===== config.mk =====
export PLATFORM = ihp-sg13g2
export DESIGN_NAME = axi4_rd_arb
export DESIGN_NICKNAME = d
export VERILOG_FILES = /design/src/rtl/axi4_rd_arb.sv
export SDC_FILE = /design/constraint.sdc
export NUM_CORES = 1
export LEC_CHECK = 0
export BUFFER_PORTS_ARGS = -buffer_cell sg13g2_buf_2
export CAP_MARGIN = 20
export CORE_ASPECT_RATIO = 1.4
export CORE_MARGIN = 20
export CORE_UTILIZATION = 44
export CTS_CLUSTER_DIAMETER = 120
export DETAILED_ROUTE_END_ITERATION = 12
export HOLD_SLACK_MARGIN = 0.02
export PLACE_DENSITY_LB_ADDON = 0.3
export SLEW_MARGIN = 40
export SYNTH_ARGS = -nofsm -noshare
export SYNTH_HDL_FRONTEND = slang
export SYNTH_SLANG_ARGS = --single-unit

===== constraint.sdc =====
create_clock -name clk -period 1.4 [get_ports clk]
set_input_delay 0.14 -clock clk [delete_from_list [all_inputs] [get_ports clk]]
set_output_delay 0.14 -clock clk [all_outputs]
set_load 0.01 [all_outputs]

===== src/rtl/axi4_rd_arb.sv =====
// ============================================================================
// Module      : axi4_rd_arb
// Description : Round-robin arbiter funnelling NB_REQ read requesters onto one
//               AXI4 master read port, one outstanding burst at a time.
// Revision    : 1.0 - initial release
// ============================================================================
`default_nettype none

module axi4_rd_arb #(
    parameter int NB_REQ      = 4,
    parameter int AXI4_DATA_W = 32,
    parameter int AXI4_ADD_W  = 10,
    parameter int AXI4_ID_W   = 8
) (
    input  logic                         clk,
    input  logic                         rst,
    input  logic [NB_REQ-1:0]            req_arvalid,
    input  logic [NB_REQ*AXI4_ADD_W-1:0] req_araddr,
    input  logic [NB_REQ*8-1:0]          req_arlen,
    output logic [NB_REQ-1:0]            req_arready,
    output logic [NB_REQ-1:0]            req_rvalid,
    output logic [NB_REQ-1:0]            req_rlast,
    output logic [AXI4_DATA_W-1:0]       req_rdata,
    output logic [1:0]                   req_rresp,
    input  logic [NB_REQ-1:0]            req_rready,
    output logic [AXI4_ID_W-1:0]         m_arid,
    output logic [AXI4_ADD_W-1:0]        m_araddr,
    output logic [7:0]                   m_arlen,
    output logic [2:0]                   m_arsize,
    output logic [1:0]                   m_arburst,
    output logic                         m_arvalid,
    input  logic                         m_arready,
    input  logic [AXI4_ID_W-1:0]         m_rid,
    input  logic [AXI4_DATA_W-1:0]       m_rdata,
    input  logic [1:0]                   m_rresp,
    input  logic                         m_rlast,
    input  logic                         m_rvalid,
    output logic                         m_rready,
    output logic                         err
);

    localparam int         c_GW     = $clog2(NB_REQ);
    localparam logic [2:0] c_ARSIZE = 3'($clog2(AXI4_DATA_W/8));

    typedef enum logic [1:0] {
        S_IDLE = 2'd0,
        S_ADDR = 2'd1,
        S_DATA = 2'd2
    } state_t;

    state_t                  r_state;
    state_t                  w_state_nxt;
    logic [c_GW-1:0]         r_grant;
    logic [c_GW-1:0]         r_rr_ptr;
    logic [AXI4_ADD_W-1:0]   r_addr;
    logic [7:0]              r_len;
    logic [8:0]              r_beat_cnt;
    logic                    r_err;

    logic [c_GW-1:0]         w_sel;
    logic                    w_any;
    logic                    w_rready;
    logic                    w_beat;
    logic                    w_err_evt;

    // Scan from the highest offset down so the lowest offset from r_rr_ptr wins.
    always_comb begin
        w_sel = '0;
        for (int k = NB_REQ - 1; k >= 0; k--) begin
            int j;
            j = int'(r_rr_ptr) + k;
            if (j >= NB_REQ) j = j - NB_REQ;
            if (req_arvalid[j]) w_sel = c_GW'(j);
        end
    end

    assign w_any    = |req_arvalid;
    assign w_rready = (r_state == S_DATA) && req_rready[r_grant];
    assign w_beat   = w_rready && m_rvalid;

    assign w_err_evt = (m_rvalid && (r_state != S_DATA)) ||
                       (w_beat && ((m_rid != AXI4_ID_W'(r_grant)) ||
                                   ( m_rlast && (r_beat_cnt != {1'b0, r_len})) ||
                                   (!m_rlast && (r_beat_cnt == {1'b0, r_len}))));

    always_comb begin
        w_state_nxt = r_state;
        m_arvalid   = 1'b0;
        m_rready    = 1'b0;
        req_arready = '0;
        req_rvalid  = '0;
        req_rlast   = '0;
        req_rdata   = '0;
        req_rresp   = '0;
        case (r_state)
            S_IDLE: begin
                if (w_any) w_state_nxt = S_ADDR;
            end
            S_ADDR: begin
                m_arvalid            = 1'b1;
                req_arready[r_grant] = m_arready;
                if (m_arready) w_state_nxt = S_DATA;
            end
            S_DATA: begin
                m_rready            = w_rready;
                req_rvalid[r_grant] = m_rvalid;
                req_rlast[r_grant]  = m_rlast;
                req_rdata           = m_rdata;
                req_rresp           = m_rresp;
                if (w_beat && m_rlast) w_state_nxt = S_IDLE;
            end
            default: w_state_nxt = S_IDLE;
        endcase
    end

    always_ff @(posedge clk or posedge rst) begin
        if (rst) begin
            r_state    <= S_IDLE;
            r_grant    <= '0;
            r_rr_ptr   <= '0;
            r_addr     <= '0;
            r_len      <= '0;
            r_beat_cnt <= '0;
            r_err      <= 1'b0;
        end else begin
            r_state <= w_state_nxt;
            if ((r_state == S_IDLE) && w_any) begin
                r_grant  <= w_sel;
                r_addr   <= req_araddr[int'(w_sel)*AXI4_ADD_W +: AXI4_ADD_W];
                r_len    <= req_arlen[int'(w_sel)*8 +: 8];
                r_rr_ptr <= (w_sel == c_GW'(NB_REQ - 1)) ? '0 : w_sel + 1'b1;
            end
            if ((r_state == S_ADDR) && m_arready) begin
                r_beat_cnt <= '0;
            end else if (w_beat) begin
                r_beat_cnt <= r_beat_cnt + 9'd1;
            end
            if (w_err_evt) r_err <= 1'b1;
        end
    end

    assign m_arid    = AXI4_ID_W'(r_grant);
    assign m_araddr  = r_addr;
    assign m_arlen   = r_len;
    assign m_arsize  = c_ARSIZE;
    assign m_arburst = 2'b01;
    assign err       = r_err;

endmodule

`default_nettype wire


==> metrics.cfg, run 1 <==
[run_status]
status=finished, final reports clean

[grt]
antenna_found_initial=0
grt_pass1_vias=3092
grt_pass1_wl_um=21200
track_usage_pct=9.24
grt_remaining_overflow=0
grt_start_max_net_pins=9

[layout]
fin_cells=586
area_growth_pct=41.7
diodes=0
fin_nets=709
layout_common_cells=buf_2, inv_1, nor2_1, nor3_1, a21oi_1
final_common_cell=buf_2
drive_gt1_share_pct=38.7

[sta]
clock.fmax_mhz=786
tightest_slew_ns=0.291
finClkSkew_ns=0.00374
finalCriticalPeriod_ns=1.27
rsz0062_at_grt=false
slew_violations=0
fin_crit_sh_pct=90.9
hold_violations=0
slew_headroom_pct=88.4
setup_tns_ns=0
drv_fanout=0
setup_violations=0

[clocking]
cts_hold_buffers=0
cts_tree=built
numCtsBuffers=9
clk_pin_slew_worst_paths_ns=0.04
max-clock-path-buffers=2
insertion_delay_ns=0.22
root_buffer=buf_4
clock_sinks=34
htree_levels=3

[synthesis]
syn_inst=359
synth_top_area_share_pct=34.9
yosys_warnings=1
syn_avg_cell_area_um2=13.3
netlist_area_um2=4780
synthTopCellsByArea=dfrbpq_1, nor3_1, a21oi_1
synth_seq_cells=34
ys_types=33
synth_seq_area_share_pct=34.9
synth_top_area_cell=dfrbpq_1

[place]
gp_congestion=0.600
io_buffers=195
dp.cells=571
hpwlAfterDp_um=13100

[power]
p_clk_share_pct=10.5
p_per_area_nw_per_um2=683
combPwrFrac_pct=46.1
p_leak_nw=263
p_seq_share_pct=43.5
internal-power_mw=3.06
ir_drop_mv=7.97
power_switching_mw=1.56
swShare_pct=33.7

[routing]
routed_wl_um=14900
detail-route-antenna-nets=0
avgViaCountPerCell=5.33
drt_iter0_drc=174
drc_errors=0
vias=3124
first_pass_iters=4
detail_route.wl_per_cell_um=25.4

[setup_path]
critPathRequiredTime_ns=1.49
startpoint_type=flop
crit_fanout=8
arrival_ns=1.36
critPathLaunch=r_rr_ptr[1]
cp-end-kind=flop
critPathKind=reg -> reg
r2r-start=r_rr_ptr[1]

[hold_path]
hold_class=in -> reg
hp-start=req_araddr[0]

[floorplan]
die_x_um=128
die-area_um2=20900
core_um2=10300
rows=31
die_y_um=163
start_util_pct=46.4
taps=0
ios=207

[flow_run]
maxCapViolCount=0

-- power by group through the flow --
stage               registers (mW)  clock network, mW  logic [mW]
floorplan                     2.02                  0        1.32
global placement              2.01                  0        2.07
detailed placement            2.01                  0        2.13
CTS                           2.01              0.494        2.13
global route                  2.05              0.531        2.34
finish                        2.01              0.483        2.13
-- Yosys cell counts (all sizes together) --
cell type	n
nand2	9
nor4	3
and3	1
a221oi	19
buf	37
mux2	3
or3	1
dfrbpq	34
a21oi	39
inv	40
nor3	42
tielo	1
nor2	44
xor2	7
o21ai	5
and4	3
nand2b	4
nand3	3
tiehi	1
xnor2	13
a21o	2
nand4	3
nor2b	2
or2	2
and2	38
mux4	1
nand3b	2
-- sequential cells by signal, indices dropped and copies added (netlist names) --
signal and flops:
m_araddr 10, r_beat_cnt 9, m_arlen 8, r_grant 2, r_rr_ptr 2, r_state 2, err 1
-- cell families after synthesis --
group,share of synthesized area [%]
mux,1.94
xor+xnor,6.08
compound gates,14.7
flops,34.9
other cells,0.304
simple gates,29.1
buf+inv,13.1
-- final cells by class --
cell class              count  area [um2]
repair buffers            240        2160
clock inverters             6        32.7
multi-input cells         246        2470
tie cells                  11        79.8
clock buffers               9         131
fillers                   549        3520
flip-flops and latches     34        1670
inverters                  40         218
-- repair_timing --
item | 4_1_cts | 5_1_grt
pin swaps | 0 | 0
resized for setup | 1 | 4
setup buffers | 0 | 0
setup endpoints to repair | 7 | 19
-- critical path, cell delays in order (launching register included) --
cell      delay, ns
dfrbpq_2       0.22
mux2_1         0.17
o21ai_1        0.11
buf_2          0.14
buf_1          0.13
buf_2          0.14
nor3_1         0.06
a21oi_1        0.08
a221oi_1       0.08
-- stage by stage --
stage | hold slack (ns) | area, um2 | total power [mW] | setup WS, ns | util (%)
2_1_floorplan | 0.275 | 4840 | 3.34 | 0.288 | -
3_3_place_gp | 0.298 | 6600 | 4.08 | 0.142 | 64.1
3_5_place_dp | 0.304 | 6600 | 4.14 | 0.102 | 64.1
4_1_cts | 0.124 | 6760 | 4.63 | 0.00779 | 65.7
5_1_grt | 0.122 | 6770 | 4.92 | 0.00363 | 65.8
6_report | 0.134 | 6770 | 4.62 | 0.128 | 65.8
-- final timing paths --
path	end	slack [ns]	cells after the start
max	m_arlen[4]	0.13	8
max reg2reg	m_arlen[4]	0.13	8
min	m_araddr[0]	0.13	3
max in group asynchronous	m_arlen[0]	0.79	4
min in group asynchronous	r_state[0]	0.25	2
min reg2reg	m_araddr[9]	0.32	2
-- per-layer routing --
metal / share of wire [%] / routed length, um / vias to the layer above / track usage (%)
Metal1: - / - / 1659 / -
Metal4: 3.0 / 448 / 0 / 0
Metal5: 0 / 0 / - / 0
Metal3: 49 / 7350 / 67 / 15.7
Metal2: 48 / 7070 / 1398 / 21.9
Note: power is estimated with default switching activity, not from simulation.
==> run 2: changes to the inputs <==
PLACE_DENSITY = 0.87   (was default)
PLACE_DENSITY_LB_ADDON = default   (was 0.3)
==> run 2 against run 1 <==
  * Fmax down 2.2%
  * Sequential share of layout area up 0.17 points
  * Clock skew up 0.0021 ns
  * Via count up 0.74%
  * Largest power group unchanged
  * Critical endpoint is now m_arlen[2]
==> metrics.cfg, run 2 (same netlist as run 1, synthesis figures left out) <==
[routing]
drt_iter0_drc=219
routed_wl_um=15200
detail-route-antenna-nets=0
dr_wl_metal3_um=7450
first_pass_iters=4
detail_route.wl_per_cell_um=26.1
drc_errors=0
vias=3147
wl_metal4_um=358
wl_metal2_um=7420
avgViaCountPerCell=5.39

[clocking]
numCtsBuffers=9
insertion_delay_ns=0.22
root_buffer=buf_4
htree_levels=3
clk_pin_slew_worst_paths_ns=0.04
max-clock-path-buffers=2
cts_tree=built
clock_sinks=34

[power]
ir_drop_mv=10.6
p_per_area_nw_per_um2=688
power.total_mw=4.63
p_leak_nw=265

[grt]
grt_pass1_vias=3185
grt_pass1_wl_um=22200
antenna_found_initial=0
track_usage_pct=9.64
grt_start_max_net_pins=9
grt_remaining_overflow=0

[sta]
fin_crit_sh_pct=92.9
tightest_slew_ns=0.271
hold_violations=0
rsz0062_at_grt=false
setup_violations=0
clock.fmax_mhz=769
setup_tns_ns=0
finalCriticalPeriod_ns=1.30
drv_fanout=0
slew_headroom_pct=89.2
finClkSkew_ns=0.00584
slew_violations=0

[setup_path]
critPathKind=reg -> reg
crit_fanout=8
startpoint_type=flop
cp-end-kind=flop
critPathRequiredTime_ns=1.47
arrival_ns=1.37

[layout]
area_growth_pct=40.7
drive_gt1_share_pct=37.7
largest_reg_flops=10
fin_nets=707
fin_cells=584
final_common_cell=buf_2
diodes=0
layout_common_cells=buf_2, inv_1, nor2_1, nor3_1, a21oi_1

[floorplan]
die_x_um=128
die-area_um2=20900
die_y_um=163
ios=207
start_util_pct=46.4
taps=0
rows=31
core_um2=10300

[flow_run]
maxCapViolCount=0

[place]
dp.cells=568
gp_congestion=0.598
io_buffers=195
hpwlAfterDp_um=13200

[run_status]
status=finished, final reports clean

[hold_path]
hold_class=in -> reg

==> run 2: changes by cell type in the layout (fill, tap and decap cells not counted) <==
| cell | delta |
|---|---|
| buf_4 | -1 |
| buf_8 | -1 |
| buf_1 | +5 |
| buf_2 | -5 |
==> run 2: worst max-delay path, stage by stage (launching register included) <==
cell,delay (ns)
dfrbpq_1,0.24
mux2_1,0.13
o21ai_1,0.08
buf_1,0.15
buf_1,0.16
nor3_1,0.16
a21oi_1,0.07
a221oi_1,0.16
==> run 2: stage by stage <==
| stage | cell area [um2] | setup WS [ns] | util, % | hold slack [ns] |
|---|---|---|---|---|
| final | 6720 | 0.0992 | 65.3 | 0.128 |
| after global routing | 6720 | 0.0117 | 65.3 | 0.111 |
| after CTS | 6710 | 0.0243 | 65.2 | 0.121 |
| after detailed placement | 6540 | 0.0625 | 63.5 | 0.302 |
| after global placement | 6540 | 0.152 | 63.5 | 0.298 |
| after floorplan | 4840 | 0.288 | - | 0.275 |
==> run 2: final timing paths <==
check | from | end | depth (start not counted) | slack, ns
max | r_rr_ptr[0] | m_arlen[2] | 7 | 0.1
min | m_arready | r_state[0] | 3 | 0.13
max reg2reg | r_rr_ptr[0] | m_arlen[2] | 7 | 0.1
min reg2reg | r_state[1] | r_state[0] | 1 | 0.29
max in group asynchronous | rst | r_grant[0] | 3 | 0.82
min in group asynchronous | rst | r_state[1] | 2 | 0.27
==> run 2: routing by layer <==
metal	vias up	GRT usage [%]	share of wire, %
Metal3	78	16.2	49
Metal5	-	0	0
Metal2	1420	23.1	49
Metal4	0	0	2.4
Metal1	1649	-	-
==> run 2: repair_timing <==
item / 4_1_cts / 5_1_grt
setup buffers: 1 / 0
endpoints found under the hold margin: 0 / 0
resized for setup: 1 / 6
hold buffers: 0 / 0
setup endpoints to repair: 16 / 18
pin swaps: 0 / 0
==> run 2: power breakdown <==
group	switching [mW]	total [mW]	internal [mW]
Combinational	1.14	2.12	0.980
Sequential	0.214	2.02	1.81
Clock	0.238	0.486	0.248
Total	1.59	4.63	3.04
==> run 2: layout make-up <==
type                       count  area (um2)
inverter                      40         218
fill                         549        3570
clock inverter                 6        32.7
clock buffer                   9         131
tie                           11        79.8
timing repair buffer         238        2120
sequential                    34        1670
multi-input combinational    246        2470
==> run 3: changes to the inputs <==
ABC_AREA = 1   (was default)
ABC_CLOCK_PERIOD_IN_PS = 1400   (was default)
CORE_UTILIZATION = 46   (was 44)
PLACE_DENSITY = 0.88   (was 0.87)
==> run 3 against run 2 <==
  * The run now ends with setup timing unresolved
  * Worst setup slack got worse by 0.13 ns
  * Clock power fell by 1%
  * Core utilization rose by 4.3 points
  * Area after synthesis grew 11%
  * Critical path type unchanged
  * Largest power group unchanged
==> metrics.cfg, run 3 <==
[synthesis]
ys_types=30
syn_avg_cell_area_um2=12.0
yosysMostFrequentCell=nand3_1
synth_top_area_share_pct=31.5
syn_inst=442
yosys_warnings=1
synth_seq_cells=34
ys.flop_type=dfrbpq_1
synthTopCellsByArea=dfrbpq_1, nand3_1, nand2_1
synth_top_area_cell=dfrbpq_1
synth_seq_area_share_pct=31.5
netlist_area_um2=5290
synthTopCellsByCount=nand3_1, nand2_1, nor2b_1

[layout]
largest_reg_flops=10
fin_nets=809
area_growth_pct=43.5
diodes=0
drive_gt1_share_pct=41.0
final_common_cell=buf_2
layout_common_cells=buf_2, nand3_1, nand2_1, nor2b_1, inv_1

[setup_path]
critPathKind=reg -> reg
critPathRequiredTime_ns=1.50
path_depth=12
reg2reg_depth=12
cp-end-kind=flop
r2r_slack_ns=-0.03
path_cells=buf_8 -> xor2_1 -> nor2_2 -> nor2_2 -> nand2_2 -> nand2_2 -> buf_2 -> buf_1 -> nand3_1 -> nand3_1 -> nand3_1 -> nand2_1
cpMostUsedCell=nand3_1
r2r_end=m_arlen[0]
startpoint_type=flop
crit_family=simple AND/OR/NAND/NOR gates
worst_path_max_delay_cell=dfrbpq_2
critPathLaunch=r_rr_ptr[0]
max_stage_delay_ns=0.19
path_buf_inv=3
crit_end=m_arlen[0]
r2r-start=r_rr_ptr[0]
arrival_ns=1.53
crit_fanout=8

[grt]
grt_pass1_vias=3614
grt_remaining_overflow=0
grt_start_max_net_pins=9
track_usage_pct=10.5
antenna_found_initial=0
grt_pass1_wl_um=25400

[place]
dp_slack_ns=-0.0414
io_buffers=195
gp_congestion=0.694
hpwlAfterDp_um=15000

[sta]
tightest_slew_ns=0.319
drv_fanout=0
holdWs_ns=0.0802
clock.fmax_mhz=699
rsz0062_at_grt=true
finClkSkew_ns=0.00421
setup_slack_ns=-0.0309
hold_violations=0
setup_violations=2
fin_crit_sh_pct=102
slew_violations=0
finalCriticalPeriod_ns=1.43
slew_headroom_pct=87.3

[clocking]
numCtsBuffers=9
clk_pin_slew_worst_paths_ns=0.04
insertion_delay_ns=0.22
cts_tree=built
root_buffer=buf_4
cts_hold_buffers=0
max-clock-path-buffers=2
htree_levels=3
clock_sinks=34

[routing]
vias=3789
first_pass_iters=5
avgViaCountPerCell=5.52
routed_wl_um=17700
detail_route.wl_per_cell_um=25.7
drc_errors=0
drt_iter0_drc=328
detail-route-antenna-nets=0

[floorplan]
start_util_pct=48.5
die-area_um2=21800
taps=0
core_um2=10900
die_y_um=167
die_x_um=131
rows=32
ios=207

[hold_path]
hold_class=in -> reg

[power]
p_leak_nw=261
ir_drop_mv=13.3
p_per_area_nw_per_um2=983

[flow_run]
maxCapViolCount=0

[run_status]
status=finished, violations left
violations=setup timing

-- run 3: cell types whose count changed in the layout (fill, tap and decap cells not counted), sizes merged, moves of 32 or more --
cell   change
nor2b     +44
nand2    +110
nor3      -34
and2      -36
a21oi     -32
nand3     +91
-- run 3: worst register-to-register path: stages (launching register included) --
cell and delay [ns]:
dfrbpq_2 0.19, buf_8 0.09, xor2_1 0.14, nor2_2 0.08, nor2_2 0.07, nand2_2 0.07, nand2_2 0.05, buf_2 0.13
buf_1 0.15, nand3_1 0.14, nand3_1 0.09, nand3_1 0.08, nand2_1 0.04
-- run 3: how the worst min path moves through the flow --
| stage | from | endpoint | slack [ns] | cells after the start |
|---|---|---|---|---|
| after floorplan | m_arready | r_state[0] | 0.22 | 1 |
| after global placement | r_beat_cnt[8] | r_beat_cnt[8] | 0.28 | 1 |
| after detailed placement | m_araddr[8] | m_araddr[8] | 0.28 | 2 |
| after CTS | m_arready | r_state[0] | 0.06 | 2 |
| after global routing | m_arready | r_state[0] | 0.07 | 2 |
| final | m_arready | r_state[0] | 0.08 | 2 |
-- run 3: final cells by class --
class	count	area (um2)
fillers	576	3320
multi-input cells	336	3020
repair buffers	254	2460
flip-flops and latches	34	1670
inverters	36	205
clock buffers	9	131
tie cells	11	79.8
clock inverters	6	32.7
-- run 3: stage by stage --
step           utilization, %  total power [mW]  TNS [ns]  std cells  instance area [um2]
2_1_floorplan               -              5.09         0        451                 5360
3_3_place_gp             65.7              6.18         0        660                 7170
3_5_place_dp             65.7              6.33   -0.0866        660                 7170
4_1_cts                  67.3              6.86  -0.00799        675                 7350
5_1_grt                  69.6              8.00     -1.46        686                 7590
6_report                 69.6              7.47   -0.0502        686                 7590
-- run 3: kinds of logic (layout without fill, tap and decap cells) --
| logic type | Yosys count | after routing | share of synthesized area (%) |
|---|---|---|---|
| AO/OA/AOI/OAI | 23 | 23 | 4.35 |
| other | 2 | 11 | 0.274 |
| buffers and inverters | 70 | 305 | 11.8 |
| XOR/XNOR | 5 | 5 | 1.37 |
| AND/OR/NAND/NOR | 308 | 308 | 50.8 |
| flip-flops | 34 | 34 | 31.5 |
-- run 3: routing by layer --
layer / GRT usage [%] / wire length (um) / vias to the layer above
Metal1: - / - / 1914
Metal2: 27.4 / 9000 / 1714
Metal3: 16.0 / 7750 / 161
Metal4: 0 / 901 / 0
Metal5: 0 / 0 / -
-- run 3: report_power, final --
group	switching (mW)	internal, mW
Sequential	0.195	1.89
Clock	0.232	0.248
Combinational	2.63	2.27
-- run 3: timing repair --
item | CTS | global route
setup endpoints to repair | 9 | 24
setup buffers | 0 | 11
hold endpoints to repair | 0 | 0
gates resized for setup | 3 | 29
pin swaps | 1 | 20
